**config.mk**
```make
export PLATFORM = asap7
export DESIGN_NAME = byte_2_word
export DESIGN_NICKNAME = d
export VERILOG_FILES = /design/src/rtl/byte_2_word.sv
export SDC_FILE = /design/constraint.sdc
export NUM_CORES = 1
export LEC_CHECK = 0
export BUFFER_PORTS_ARGS = -buffer_cell BUFx2_ASAP7_75t_R
export CAP_MARGIN = 20
export CORE_UTILIZATION = 28
export CORNER = WC
export CTS_CLUSTER_DIAMETER = 8
export DETAILED_ROUTE_END_ITERATION = 8
export GPL_TIMING_DRIVEN = 0
export MAX_ROUTING_LAYER = M5
export PLACE_DENSITY = 0.58
export SLEW_MARGIN = 10
export SYNTH_ARGS = -nofsm -noshare
export SYNTH_HDL_FRONTEND = slang
export SYNTH_SLANG_ARGS = --single-unit
export TNS_END_PERCENT = 1
```
**constraint.sdc**
```tcl
# times in ps, capacitances in fF
create_clock -name clk -period 380 [get_ports clk]
set_input_delay 0 -clock clk [delete_from_list [all_inputs] [get_ports clk]]
set_output_delay 0 -clock clk [all_outputs]
set_load 3 [all_outputs]
```
**src/rtl/byte_2_word.sv**
```systemverilog
// Pairs incoming bytes into 16-bit little-endian words, discarding a held low byte
// if its high byte does not arrive within TIMEOUT_CYCLES clocks.
module byte_2_word #(
  parameter int unsigned TIMEOUT_CYCLES = 16
) (
  input  logic        clk,
  input  logic        rst,
  input  logic        byte_dv,
  input  logic [7:0]  byteee,
  output logic        word_dv,
  output logic [15:0] word,
  output logic        busy,
  output logic        timeout_err
);

  localparam int unsigned CntW = $clog2(TIMEOUT_CYCLES);
  // Value held during the last cycle in which a high byte is still accepted.
  localparam logic [CntW-1:0] CntLast = CntW'(TIMEOUT_CYCLES - 1);

  typedef enum logic {StIdle, StWaitHigh} state_e;

  state_e          state_q, state_d;
  logic [CntW-1:0] cnt_q, cnt_d;
  logic [7:0]      low_q, low_d;
  logic [15:0]     word_q, word_d;
  logic            word_dv_q, word_dv_d;
  logic            timeout_err_q, timeout_err_d;

  always_comb begin
    state_d       = state_q;
    cnt_d         = cnt_q;
    low_d         = low_q;
    word_d        = word_q;
    word_dv_d     = 1'b0;
    timeout_err_d = 1'b0;

    unique case (state_q)
      StIdle: begin
        if (byte_dv) begin
          low_d   = byteee;
          cnt_d   = '0;
          state_d = StWaitHigh;
        end
      end
      StWaitHigh: begin
        // A byte in the final window cycle still wins over the timeout.
        if (byte_dv) begin
          word_d    = {byteee, low_q};
          word_dv_d = 1'b1;
          state_d   = StIdle;
        end else if (cnt_q == CntLast) begin
          low_d         = '0;
          cnt_d         = '0;
          timeout_err_d = 1'b1;
          state_d       = StIdle;
        end else begin
          cnt_d = cnt_q + CntW'(1);
        end
      end
      default: state_d = StIdle;
    endcase
  end

  always_ff @(posedge clk or posedge rst) begin
    if (rst) begin
      state_q       <= StIdle;
      cnt_q         <= '0;
      low_q         <= '0;
      word_q        <= '0;
      word_dv_q     <= 1'b0;
      timeout_err_q <= 1'b0;
    end else begin
      state_q       <= state_d;
      cnt_q         <= cnt_d;
      low_q         <= low_d;
      word_q        <= word_d;
      word_dv_q     <= word_dv_d;
      timeout_err_q <= timeout_err_d;
    end
  end

  assign word        = word_q;
  assign word_dv     = word_dv_q;
  assign timeout_err = timeout_err_q;
  assign busy        = (state_q == StWaitHigh);

endmodule

```
== Word-level counts from Yosys, hierarchy flattened ==
Index checks and enable logic that the tools add are counted.
Storage, ports and cells
  register bits: 31
  input bits: 11
  output and inout port bits: 19
  word-level logic and storage cells: 31
Cells by class
  add/sub/neg operators: 1
  equality and inequality tests: 4
  mux-type cells: 16
  bitwise gates (word level): 1
  reduce and logical (&&, ||, !) cells: 3
Operators with widths (number)
  two-way mux 8 bit: 3
  case mux 8 bit (2 select lines): 1
  two-way mux 4 bit: 3
  case mux 4 bit (2 select lines): 1
  two-way mux 1 bit: 7
  adder 4 x 1 -> 4 bit, second input constant: 1
  equality test 4 bit, second input constant: 1
  != test 2 bit, second input constant: 2
  AND reduction 2 bit: 2
  AND reduction 3 bit: 1
  != test 2 x 1 -> 1 bit, second input constant: 1
  case mux 1 bit (2 select lines): 1
  NOT 1 bit: 1

== Longest topological paths before layout ==
Gate-level depths: netlist of the first run.
  depth in word-level cells: 4
  mapped depth: 5
  mapped depth without buffers: 4

== Worst setup path after synthesis of the first run ==
No wires, ideal clock.
  kind: flip-flop to flip-flop
  start point: register state_q, in the netlist busy
  end point: register word_q[15], in the netlist word[15]
  library setup time: 34.3 ps
  arrival time: 314.8 ps
  required time: 345.7 ps
  path slack: 30.9 ps
  stages on the path, launching flop included: 5
  buffers on the path: 1
  clock period less this slack: 349.1 ps
  path through: DFFASRHQNx1 -> INVx2 -> AND2x2 -> BUFx2 -> OA21x2
On the way
  cells in the longest elaborated chain, start to end: 1
Ends and longest elaborated chain
  from (decl): RTL line 22  | state_e state_q, state_d;
  from (signal assigned): RTL line 66  | state_q <= StIdle;
  from (signal assigned): RTL line 73  | state_q <= state_d;
  AND reduction 2 bit (no source line)
  to (signal assigned): RTL line 76  | word_q <= word_d;
  to (decl): RTL line 25  | logic [15:0] word_q, word_d;
No other way between the ends.
A chain may end at the register's enable or synchronous reset.

== Final worst setup path of the first run ==
  start point: register cnt_q[0]
  end point: register low_q[3]
On the way
  cells in the longest elaborated chain, start to end: 3
Ends and longest elaborated chain
  from (decl): RTL line 23  | logic [CntW-1:0] cnt_q, cnt_d;
  from (signal assigned): RTL line 74  | cnt_q <= cnt_d;
  equality test 4 bit: RTL line 51  | end else if (cnt_q == CntLast) begin
  != test 2 x 1 -> 1 bit (no source line)
  AND reduction 3 bit (no source line)
  to (signal assigned): RTL line 75  | low_q <= low_d;
  to (decl): RTL line 24  | logic [7:0] low_q, low_d;
No other way between the ends.

==> metrics.md, run 1 <==
| Metric | Value |
|---|---|
| Clock share of power | 0.219 |
| Max Cap Viol | 0 |
| Cts bufs inserted | 5 |
| Clock Skews | 6.08 ps |
| All-layer global routing usage | 0.0632 |
| Leakage power | ~250 nW |
| TritonRoute pass-1 iters | 3 |
| CTS resizes | 0 |
| CTS sink count | 31 |
| Slew of the pin with the lowest slew margin | roughly 110 ps |
| Sequential power share | 0.413 |
| Area delta synth->final | 35.1% |
| Dpl ws | 11.3 ps |
| Post-Syn Area | roughly 21 µm² |
| Crit end category | flip-flop |
| Post-layout util | 0.395 |
| Pint | 0.158 mW |
| Initial DRC Count | 20 |
| Remaining antenna violation count after routing | 0 |
| Core Area | a little over 70 µm² |
| Total wire length | around 410 µm |
| Nets | approximately 240 |
| Share of cells above drive strength 1 | 0.436 |
| Hold Vio Cnt, Final | 0 |
| Fraction of the yosys area taken by sequential cells | 0.556 |
| Max-slew violations | 0 |
| Die width | roughly 11 µm |
| Synthesis-stage register bit count | 31 |
| Final Total Pwr | roughly 0.23 mW |
| Switching share of power | 0.326 |
| Post-route DRC | 0 |
| Die footprint | 114 µm² |
| Deepest clock path buffer count | 2 |
| Cell Pwr Density | just over 8000 nW/µm² |
| Crit share post-route | 0.973 |
| CP Data Arrival Time | 442 ps |
| Syn Area/Cell | between 0.1 and 0.15 µm² |
| PortBufs | 28 |
| Routed wire per std cell | 1.44 µm |
| Cell count after synthesis | 141 |
| Cell variety after synth | 22 |
| WS Path Type | reg -> reg |
| I/O pin total | 30 |
| TritonCTS clock tree | done |
| Clock Latency Late Sink | 75 ps |
| Most frequent cells in the layout | 56 x BUFx2, 31 x DFFASRHQNx1, 31 x TIEHIx1, 29 x INVx1, 18 x OR3x1 |
| Global-route wire length before repair | 687 µm |
| Unrepaired setup endpoints after global routing | no |
| Worst path required time | 452 ps |
| CP startpoint kind | flip-flop |
| Worst vdd ir | roughly 0.0017 V |
| Die height | approximately 11 µm |
| DR vias | 1483 |
| Combinational cell fraction of total power | 0.368 |
| # diodes | 0 |
| Worst hold margin | 5.91 ps |
| Number of global-route vias before repair | ~1.5k |
| Largest net degree at the start of global routing | 17 |
| Outcome | finished clean |
| Rows | 31 |
| HP Class | in -> reg |
| H-tree levels | 2 |
| Global route overflow | 0 |
| Post-placement cell area | 26.5 µm² |
| Clock slew seen by the registers of the worst setup and hold paths | 45 ps |
| Setup WS post-layout | around 10 ps |
| CP max FO | 8 |
| Min Tclk post-route | 370 ps |
| DP HPWL | 301 µm |
| Inst Count DP | 262 |
| Initial core utilization | 0.292 |
| Via density | 5.17 |
| Maximum clock rate | 2700 MHz |
| P_sw | 0.0764 mW |
| Number of synthesis warnings | 1 |
| Slew margin rel. | 0.663 |
| # setup viols final | 0 |
| Commonest non-fill, non-tap cell in the layout | BUFx2 |
| Clock root cell | BUFx2 |
| Fin area | 28.5 µm² |
| Non-filler instance count after layout | 287 |
| GPL Wtd Cong | approximately 0.54 |
| Setup TNS | 0 ps |
synth_stat cells:
cell type	number	area (µm²)
OA21x2	16	1.63
BUFx3	10	0.875
AO32x1	10	1.17
AOI211x1	1	0.175
NOR2x2	1	0.146
BUFx2	5	0.365
XOR2x2	1	0.160
BUFx6f	1	0.146
NOR2x1	1	0.0875
OR4x2	3	0.350
AND2x2	2	0.175
OR2x2	1	0.0875
AO21x1	2	0.175
BUFx5	1	0.117
OR3x1	18	1.57
NAND2x1	1	0.0875
INVx1	30	1.31
TIEHIx1	1	0.0437
DFFASRHQNx1	31	11.8
INVx2	1	0.0583
NOR3x2	1	0.292
OAI21x1	3	0.350
logic make-up (layout without fill, tap and decap cells):
group,after synthesis,count (layout),share of synthesized area
DFF,31,31,0.556
buffers and inverters,48,102,0.136
and+or+nand+nor,28,28,0.133
AOI/OAI and AO/OA,32,32,0.166
other,1,31,0.00207
xor gates and xnor gates,1,1,0.00759
worst max-delay path, cell delays in order, from the launching register on:
cell	delay, ps
DFFASRHQNx1	131
OR4x2	90
NOR3x2	32
NOR2x2	32
AO32x1	52
BUFx3	28
area by class of cell:
| cell class | count | area [µm²] |
|---|---|---|
| Fill cell | 375 | 43.8 |
| Sequential cell | 31 | 11.8 |
| Multi-Input combinational cell | 61 | 6.46 |
| Timing Repair Buffer | 46 | 3.48 |
| Tap cell | 62 | 1.81 |
| Buffer | 17 | 1.50 |
| Inverter | 31 | 1.39 |
| Tie cell | 31 | 1.36 |
| Clock buffer | 8 | 0.787 |
flip-flops by register name, summed over array words and instances, names as in the netlist:
register	flops
word	16
word_dv	1
busy	1
cnt_q	4
timeout_err	1
low_q	8
path summary, 6_finish.rpt:
check,startpoint,endpoint,slack [ps],depth (start not counted)
setup reg to reg,cnt_q[0],low_q[3],10,5
hold / removal,byteee[1],low_q[1],6,4
min in group asynchronous,rst,low_q[6],6,5
hold reg to reg,cnt_q[3],cnt_q[3],96,1
setup / recovery,cnt_q[0],low_q[3],10,5
max in group asynchronous,rst,cnt_q[0],318,5
power groups by stage:
stage          Combinational [mW]  Sequential, mW  Clock (mW)
6_report                   0.0862          0.0969      0.0512
5_1_grt                    0.0917          0.0979      0.0553
4_1_cts                    0.0865          0.0973      0.0521
3_5_place_dp               0.0842          0.0993           0
3_3_place_gp               0.0832          0.0990           0
2_1_floorplan              0.0638          0.0983           0
routing by layer:
metal	vias up	GRT usage	routed length [µm]
M5	0	0.0161	12
M4	22	0.0184	27
M7	-	-	0
M1	585	-	-
M2	823	0.0979	159
M3	53	0.103	214
M6	0	-	0
what timing repair did:
item	CTS	global route
hold buffers	14	2
setup endpoints to repair	0	16
hold endpoints to repair	36	2
setup buffers	0	1
Note: power is estimated with default switching activity, not from simulation.
==> inputs of run 2 (changes only) <==
--- a/config.mk
+++ b/config.mk
@@ -7,15 +7,15 @@
 export LEC_CHECK = 0
 export BUFFER_PORTS_ARGS = -buffer_cell BUFx2_ASAP7_75t_R
 export CAP_MARGIN = 20
-export CORE_UTILIZATION = 28
+export CORE_ASPECT_RATIO = 0.8
+export CORE_UTILIZATION = 50
 export CORNER = WC
 export CTS_CLUSTER_DIAMETER = 8
 export DETAILED_ROUTE_END_ITERATION = 8
 export GPL_TIMING_DRIVEN = 0
 export MAX_ROUTING_LAYER = M5
-export PLACE_DENSITY = 0.58
+export PLACE_DENSITY = 0.84
 export SLEW_MARGIN = 10
 export SYNTH_ARGS = -nofsm -noshare
 export SYNTH_HDL_FRONTEND = slang
 export SYNTH_SLANG_ARGS = --single-unit
-export TNS_END_PERCENT = 1
==> metrics.md, run 2 (synthesized netlist as in run 1, its figures left out) <==
| Metric | Value |
|---|---|
| Worst vdd ir | 0.00277 V (+61%) |
| Max reg flops | 16 (unchanged) |
| Crit path max-delay family | simple AND/OR/NAND/NOR gates |
| Stages on worst setup path | 5 (unchanged) |
| P_sw | 0.0755 mW (-1.3%) |
| Clock Skews | 7.97 ps (+1.89 ps) |
| Inst Count DP | 242 (-7.6%) |
| Core Area | 41.0 µm² (-43%) |
| Die footprint | 72.4 µm² (-37%) |
| H-tree levels | 2 (unchanged) |
| Total wire length | 375 µm (-9.0%) |
| Via density | 5.77 (+12%) |
| Cts bufs inserted | 5 (unchanged) |
| I/O pin total | 30 (unchanged) |
| CP startpoint kind | flip-flop |
| WS Path Type | reg -> reg |
| Initial DRC Count | 60 (+200%) |
| DR vias | 1528 (+3.0%) |
| Clock slew seen by the registers of the worst setup and hold paths | 43 ps (-2 ps) |
| Largest net degree at the start of global routing | 17 (unchanged) |
| Most frequent cells in the layout | 54 x BUFx2, 31 x DFFASRHQNx1, 31 x TIEHIx1, 29 x INVx1, 18 x OR3x1 |
| Critical-path top delay cell | DFFASRHQNx1 |
| Number of cells on the worst reg-to-reg path | 5 (unchanged) |
| Initial core utilization | 0.515 (+0.223) |
| Global route overflow | 0 (unchanged) |
| Crit share post-route | 0.993 (+0.0201) |
| Crit end category | flip-flop |
| CP max FO | 8 (unchanged) |
| Switching share of power | 0.323 (-0.00349) |
| Min Tclk post-route | 377 ps (+7.64 ps) |
| All-layer global routing usage | 0.0906 (+0.0275) |
| Rows | 21 (-32%) |
| GPL Wtd Cong | 0.532 (-0.75%) |
| Commonest non-fill, non-tap cell in the layout | BUFx2 |
| Clock Latency Late Sink | 74 ps (about the same) |
| Nets | 234 (-0.43%) |
| Leakage power | 249 nW (-0.85%) |
| PortBufs | 28 (unchanged) |
| Clock root cell | BUFx2 |
| Clock share of power | 0.210 (-0.009) |
| # setup viols final | 0 (unchanged) |
| Slew of the pin with the lowest slew margin | 101 ps (-6.68 ps) |
| Combinational cell fraction of total power | 0.375 (+0.007) |
| Cell Pwr Density | 8400 nW/µm² (+2.3%) |
| Number of global-route vias before repair | 1378 (-7.5%) |
| Die height | 7.81 µm (-27%) |
| # diodes | 0 (unchanged) |
| TritonRoute pass-1 iters | 3 (unchanged) |
| TritonCTS clock tree | done |
| Max incr delay on CP | 127 ps (-4 ps) |
| Die width | 9.27 µm (-13%) |
| Max Cap Viol | 0 (unchanged) |
| Hold Vio Cnt, Final | 0 (unchanged) |
| Non-filler instance count after layout | 265 (-7.7%) |
| Routed wire per std cell | 1.42 µm (-1.4%) |
| Slew margin rel. | 0.684 (+0.0209) |
| Share of cells above drive strength 1 | 0.430 (-0.00506) |
| Global-route wire length before repair | 621 µm (-9.6%) |
| Setup TNS | 0 ps (unchanged) |
| Pint | 0.158 mW (+0.33%) |
| HP Class | in -> reg |
| Sequential power share | 0.415 (+0.002) |
| CP cell instances | OR4x2, NOR3x2, NOR2x2, AO32x1, BUFx3 |
| CTS sink count | 31 (unchanged) |
| Post-route DRC | 0 (unchanged) |
| Maximum clock rate | 2650 MHz (-2.0%) |
| Deepest clock path buffer count | 2 (unchanged) |
| Worst path required time | 447 ps (-5 ps) |
| Remaining antenna violation count after routing | 0 (unchanged) |
| Outcome | finished clean |
| Max-slew violations | 0 (unchanged) |
| Buf/Inv on CP | 1 (unchanged) |
| WHS Path Cells | 4 (unchanged) |
| Area delta synth->final | 31.7% |
| Worst hold margin | 5.60 ps (-0.306 ps) |
| CP Data Arrival Time | 444 ps (+2 ps) |
| DP HPWL | 279 µm (-7.4%) |
| Final Total Pwr | 0.234 mW (-0.19%) |
run 2: worst register-to-register path, stage delays in order, from the launching register on:
cell and delay, ps:
DFFASRHQNx1 127, OR4x2 90, NOR3x2 34, NOR2x2 38, AO32x1 53, BUFx3 28
run 2: path summary, 6_finish.rpt:
| check | to | slack [ps] | start |
|---|---|---|---|
| worst min-delay path | low_q[1] | 6 | byteee[1] |
| min in group asynchronous | low_q[4] | 7 | rst |
| max in group asynchronous | cnt_q[2] | 319 | rst |
| worst max register to register | low_q[5] | 3 | cnt_q[0] |
| worst max-delay path | low_q[5] | 3 | cnt_q[0] |
| worst min register to register | cnt_q[3] | 99 | cnt_q[3] |
run 2: power by group through the flow:
stage	clock network [mW]	logic (mW)	registers [mW]
finish	0.0492	0.0877	0.0970
global route	0.0522	0.0920	0.0976
CTS	0.0497	0.0860	0.0972
detailed placement	0	0.0839	0.0992
global placement	0	0.0824	0.0989
floorplan	0	0.0638	0.0983
run 2: per-stage QoR:
stage | utilization | cell area (µm²) | setup slack, ps
2_1_floorplan | - | 22.4 | 30.9
3_3_place_gp | 0.627 | 25.7 | 13.4
3_5_place_dp | 0.632 | 25.9 | 8.91
4_1_cts | 0.673 | 27.6 | 0.588
5_1_grt | 0.678 | 27.8 | -1.27
6_report | 0.678 | 27.8 | 2.50
run 2: area by class of cell:
| type | instances | area [µm²] |
|---|---|---|
| clock buffers | 7 | 0.744 |
| fillers | 218 | 13.2 |
| flip-flops and latches | 31 | 11.8 |
| well taps | 42 | 1.22 |
| tie cells | 31 | 1.36 |
| inverters | 31 | 1.39 |
| plain buffers | 17 | 1.50 |
| repair buffers | 45 | 3.41 |
| multi-input cells | 61 | 6.46 |
run 2: what timing repair did:
item / 4_1_cts / 5_1_grt
setup endpoints to repair: 0 / 8
hold buffers: 13 / 1
resized for setup: 0 / 0
endpoints found under the hold margin: 36 / 1
setup buffers: 0 / 2
run 2: routing by layer:
| metal | part of all wire | up-vias | wire length, µm | GRT usage |
|---|---|---|---|---|
| M6 | 0 | 0 | 0 | - |
| M3 | 0.47 | 114 | 178 | 0.126 |
| M2 | 0.37 | 806 | 137 | 0.157 |
| M4 | 0.10 | 26 | 39 | 0.0234 |
| M5 | 0.053 | 0 | 20 | 0.0370 |
| M1 | - | 582 | - | - |
| M7 | 0 | - | 0 | - |
==> inputs of run 3 (changes only) <==
--- a/config.mk
+++ b/config.mk
@@ -7,14 +7,16 @@
 export LEC_CHECK = 0
 export BUFFER_PORTS_ARGS = -buffer_cell BUFx2_ASAP7_75t_R
 export CAP_MARGIN = 20
+export CELL_PAD_IN_SITES_DETAIL_PLACEMENT = 1
+export CELL_PAD_IN_SITES_GLOBAL_PLACEMENT = 2
 export CORE_ASPECT_RATIO = 0.8
-export CORE_UTILIZATION = 50
+export CORE_UTILIZATION = 37
 export CORNER = WC
 export CTS_CLUSTER_DIAMETER = 8
 export DETAILED_ROUTE_END_ITERATION = 8
 export GPL_TIMING_DRIVEN = 0
 export MAX_ROUTING_LAYER = M5
-export PLACE_DENSITY = 0.84
+export PLACE_DENSITY = 0.9
 export SLEW_MARGIN = 10
 export SYNTH_ARGS = -nofsm -noshare
 export SYNTH_HDL_FRONTEND = slang
==> metrics.md, run 3 (synthesized netlist as in run 1, its figures left out) <==
| Metric | Value |
|---|---|
| Outcome | finished clean |
| I/O pin total | 30 (unchanged) |
| Clock Latency Late Sink | 75 ps (+2 ps) |
| Crit end category | flip-flop |
| Initial DRC Count | 10 (-83%) |
| Worst hold margin | 7.43 ps (+1.83 ps) |
| Cell Pwr Density | 8380 nW/µm² (-0.31%) |
| Slew of the pin with the lowest slew margin | 95.7 ps (-5.30 ps) |
| All-layer global routing usage | 0.0833 (-0.00734) |
| Routed wire per std cell | 1.62 µm (+15%) |
| CP cell instances | OR4x2, NOR3x2, NOR2x2, AO32x1, BUFx3 |
| DP HPWL | 321 µm (+15%) |
| Initial core utilization | 0.390 (-0.125) |
| Worst r2r src | cnt_q[0] |
| Setup TNS | 0 ps (unchanged) |
| # setup viols final | 0 (unchanged) |
| CTS sink count | 31 (unchanged) |
| Total wire length | 454 µm (+21%) |
| Worst path required time | 452 ps (+5 ps) |
| Cts bufs inserted | 5 (unchanged) |
| Clock root cell | BUFx2 |
| CP startpoint kind | flip-flop |
| R2R setup slack | 18 ps (+16 ps) |
| Rows | 24 (+14%) |
| Number of global-route vias before repair | 1535 (+11%) |
| Largest net degree at the start of global routing | 19 (+2) |
| Nets | 242 (+3.4%) |
| Clock slew seen by the registers of the worst setup and hold paths | 44 ps (about the same) |
| Max reg flops | 16 (unchanged) |
| Global-route wire length before repair | 729 µm (+17%) |
| Post-placement cell area | 26.1 µm² (+0.79%) |
| Fill count | 403 (+85%) |
| Setup WS post-layout | 18.2 ps (+15.7 ps) |
| Max Cap Viol | 0 (unchanged) |
| Critical-path top delay cell | DFFASRHQNx1 |
| DR vias | 1590 (+4.1%) |
| Die height | 8.76 µm (+12%) |
| CP Data Arrival Time | 434 ps (-10 ps) |
| TritonRoute pass-1 iters | 2 (-1) |
| CP max FO | 8 (unchanged) |
| Number of cells on the worst reg-to-reg path | 5 (unchanged) |
| Max incr delay on CP | 121 ps (-5 ps) |
| Register Area | 11.8 µm² (unchanged) |
| Post-route DRC | 0 (unchanged) |
| TritonCTS clock tree | done |
| Fin area | 28.7 µm² (+3.0%) |
| Share of cells above drive strength 1 | 0.453 (+0.0221) |
| Maximum clock rate | 2760 MHz (+4.3%) |
| Hold Vio Cnt, Final | 0 (unchanged) |
| Core Area | 54.2 µm² (+32%) |
| Area delta synth->final | 35.7% |
| Max-slew violations | 0 (unchanged) |
| Slew margin rel. | 0.701 (+0.0166) |
| WHS Path Cells | 4 (unchanged) |
| PortBufs | 28 (unchanged) |
| Footprint of the multi-input gates | 6.46 µm² (unchanged) |
| Deepest clock path buffer count | 2 (unchanged) |
| Global route overflow | 0 (unchanged) |
| Commonest non-fill, non-tap cell in the layout | BUFx2 |
| WHS Endpoint | low_q[5] |
| WS Path Type | reg -> reg |
| Crit share post-route | 0.952 (-0.0414) |
| Die footprint | 91.5 µm² (+26%) |
| Remaining antenna violation count after routing | 0 (unchanged) |
| CTS resizes | 0 (unchanged) |
| Via density | 5.68 (-1.5%) |
| HP Class | in -> reg |
| Worst Hold Launch | byteee[5] |
| Dpl ws | 5.72 ps (-3.18 ps) |
| H-tree levels | 2 (unchanged) |
| Unrepaired setup endpoints after global routing | no |
| Final Total Pwr | 0.240 mW (+2.7%) |
| Clock Skews | 6.85 ps (-1.12 ps) |
| Most frequent cells in the layout | 63 x BUFx2, 31 x DFFASRHQNx1, 31 x TIEHIx1, 29 x INVx1, 18 x OR3x1 |
| # diodes | 0 (unchanged) |
| Leakage power | 257 nW (+3.4%) |
| GPL Wtd Cong | 0.541 (+1.7%) |
| Worst vdd ir | 0.00205 V (-26%) |
| Min Tclk post-route | 362 ps (-15.7 ps) |
| Die width | 10.4 µm (+13%) |
| Reg2reg end | low_q[3] |
## run 3: critical path, delay by kind of cell, from the launching register on
| kind | cells | cell delay, ps |
|---|---|---|
| DFF | 1 | 121 |
| AOI/OAI and AO/OA | 1 | 52 |
| and+or+nand+nor | 3 | 156 |
| buffers and inverters | 1 | 28 |
## run 3: layout make-up
class,count,area share
Buffer,17,0.0524
Sequential cell,31,0.410
Multi-Input combinational cell,61,0.225
Clock buffer,8,0.0275
Tie cell,31,0.0473
Tap cell,48,0.0488
Timing Repair Buffer,53,0.140
Inverter,31,0.0483
## run 3: metal layers
metal | vias up | track usage | routed length (µm)
M7 | - | - | 0
M6 | 0 | - | 0
M5 | 0 | 0.0245 | 17
M4 | 24 | 0.0251 | 30
M3 | 88 | 0.127 | 222
M2 | 879 | 0.137 | 184
M1 | 599 | - | -
## run 3: how the worst max path moves through the flow
stage                        start        to
final                     cnt_q[0]  low_q[3]
after detailed placement  cnt_q[0]  low_q[6]
after global placement    cnt_q[0]  low_q[7]
after global routing      cnt_q[0]  low_q[3]
after floorplan               busy  word[15]
after CTS                 cnt_q[0]  low_q[3]
## run 3: through the flow
step                instances   util
floorplan                 171      -
detailed placement        248  0.482
global placement          247  0.477
finish                    280  0.528
global route              280  0.528
CTS                       269  0.514
## run 3: timing repair
action	in CTS	in global routing
endpoints found under the hold margin	34	5
setup buffers	0	6
endpoints found under the setup margin	0	17
hold buffers	13	5
## run 3: power by group
group | switching (mW) | internal (mW) | total, mW
clock | 0.0251 | 0.0262 | 0.0514
sequential | 0.00682 | 0.0892 | 0.0961
combinational | 0.0471 | 0.0454 | 0.0926
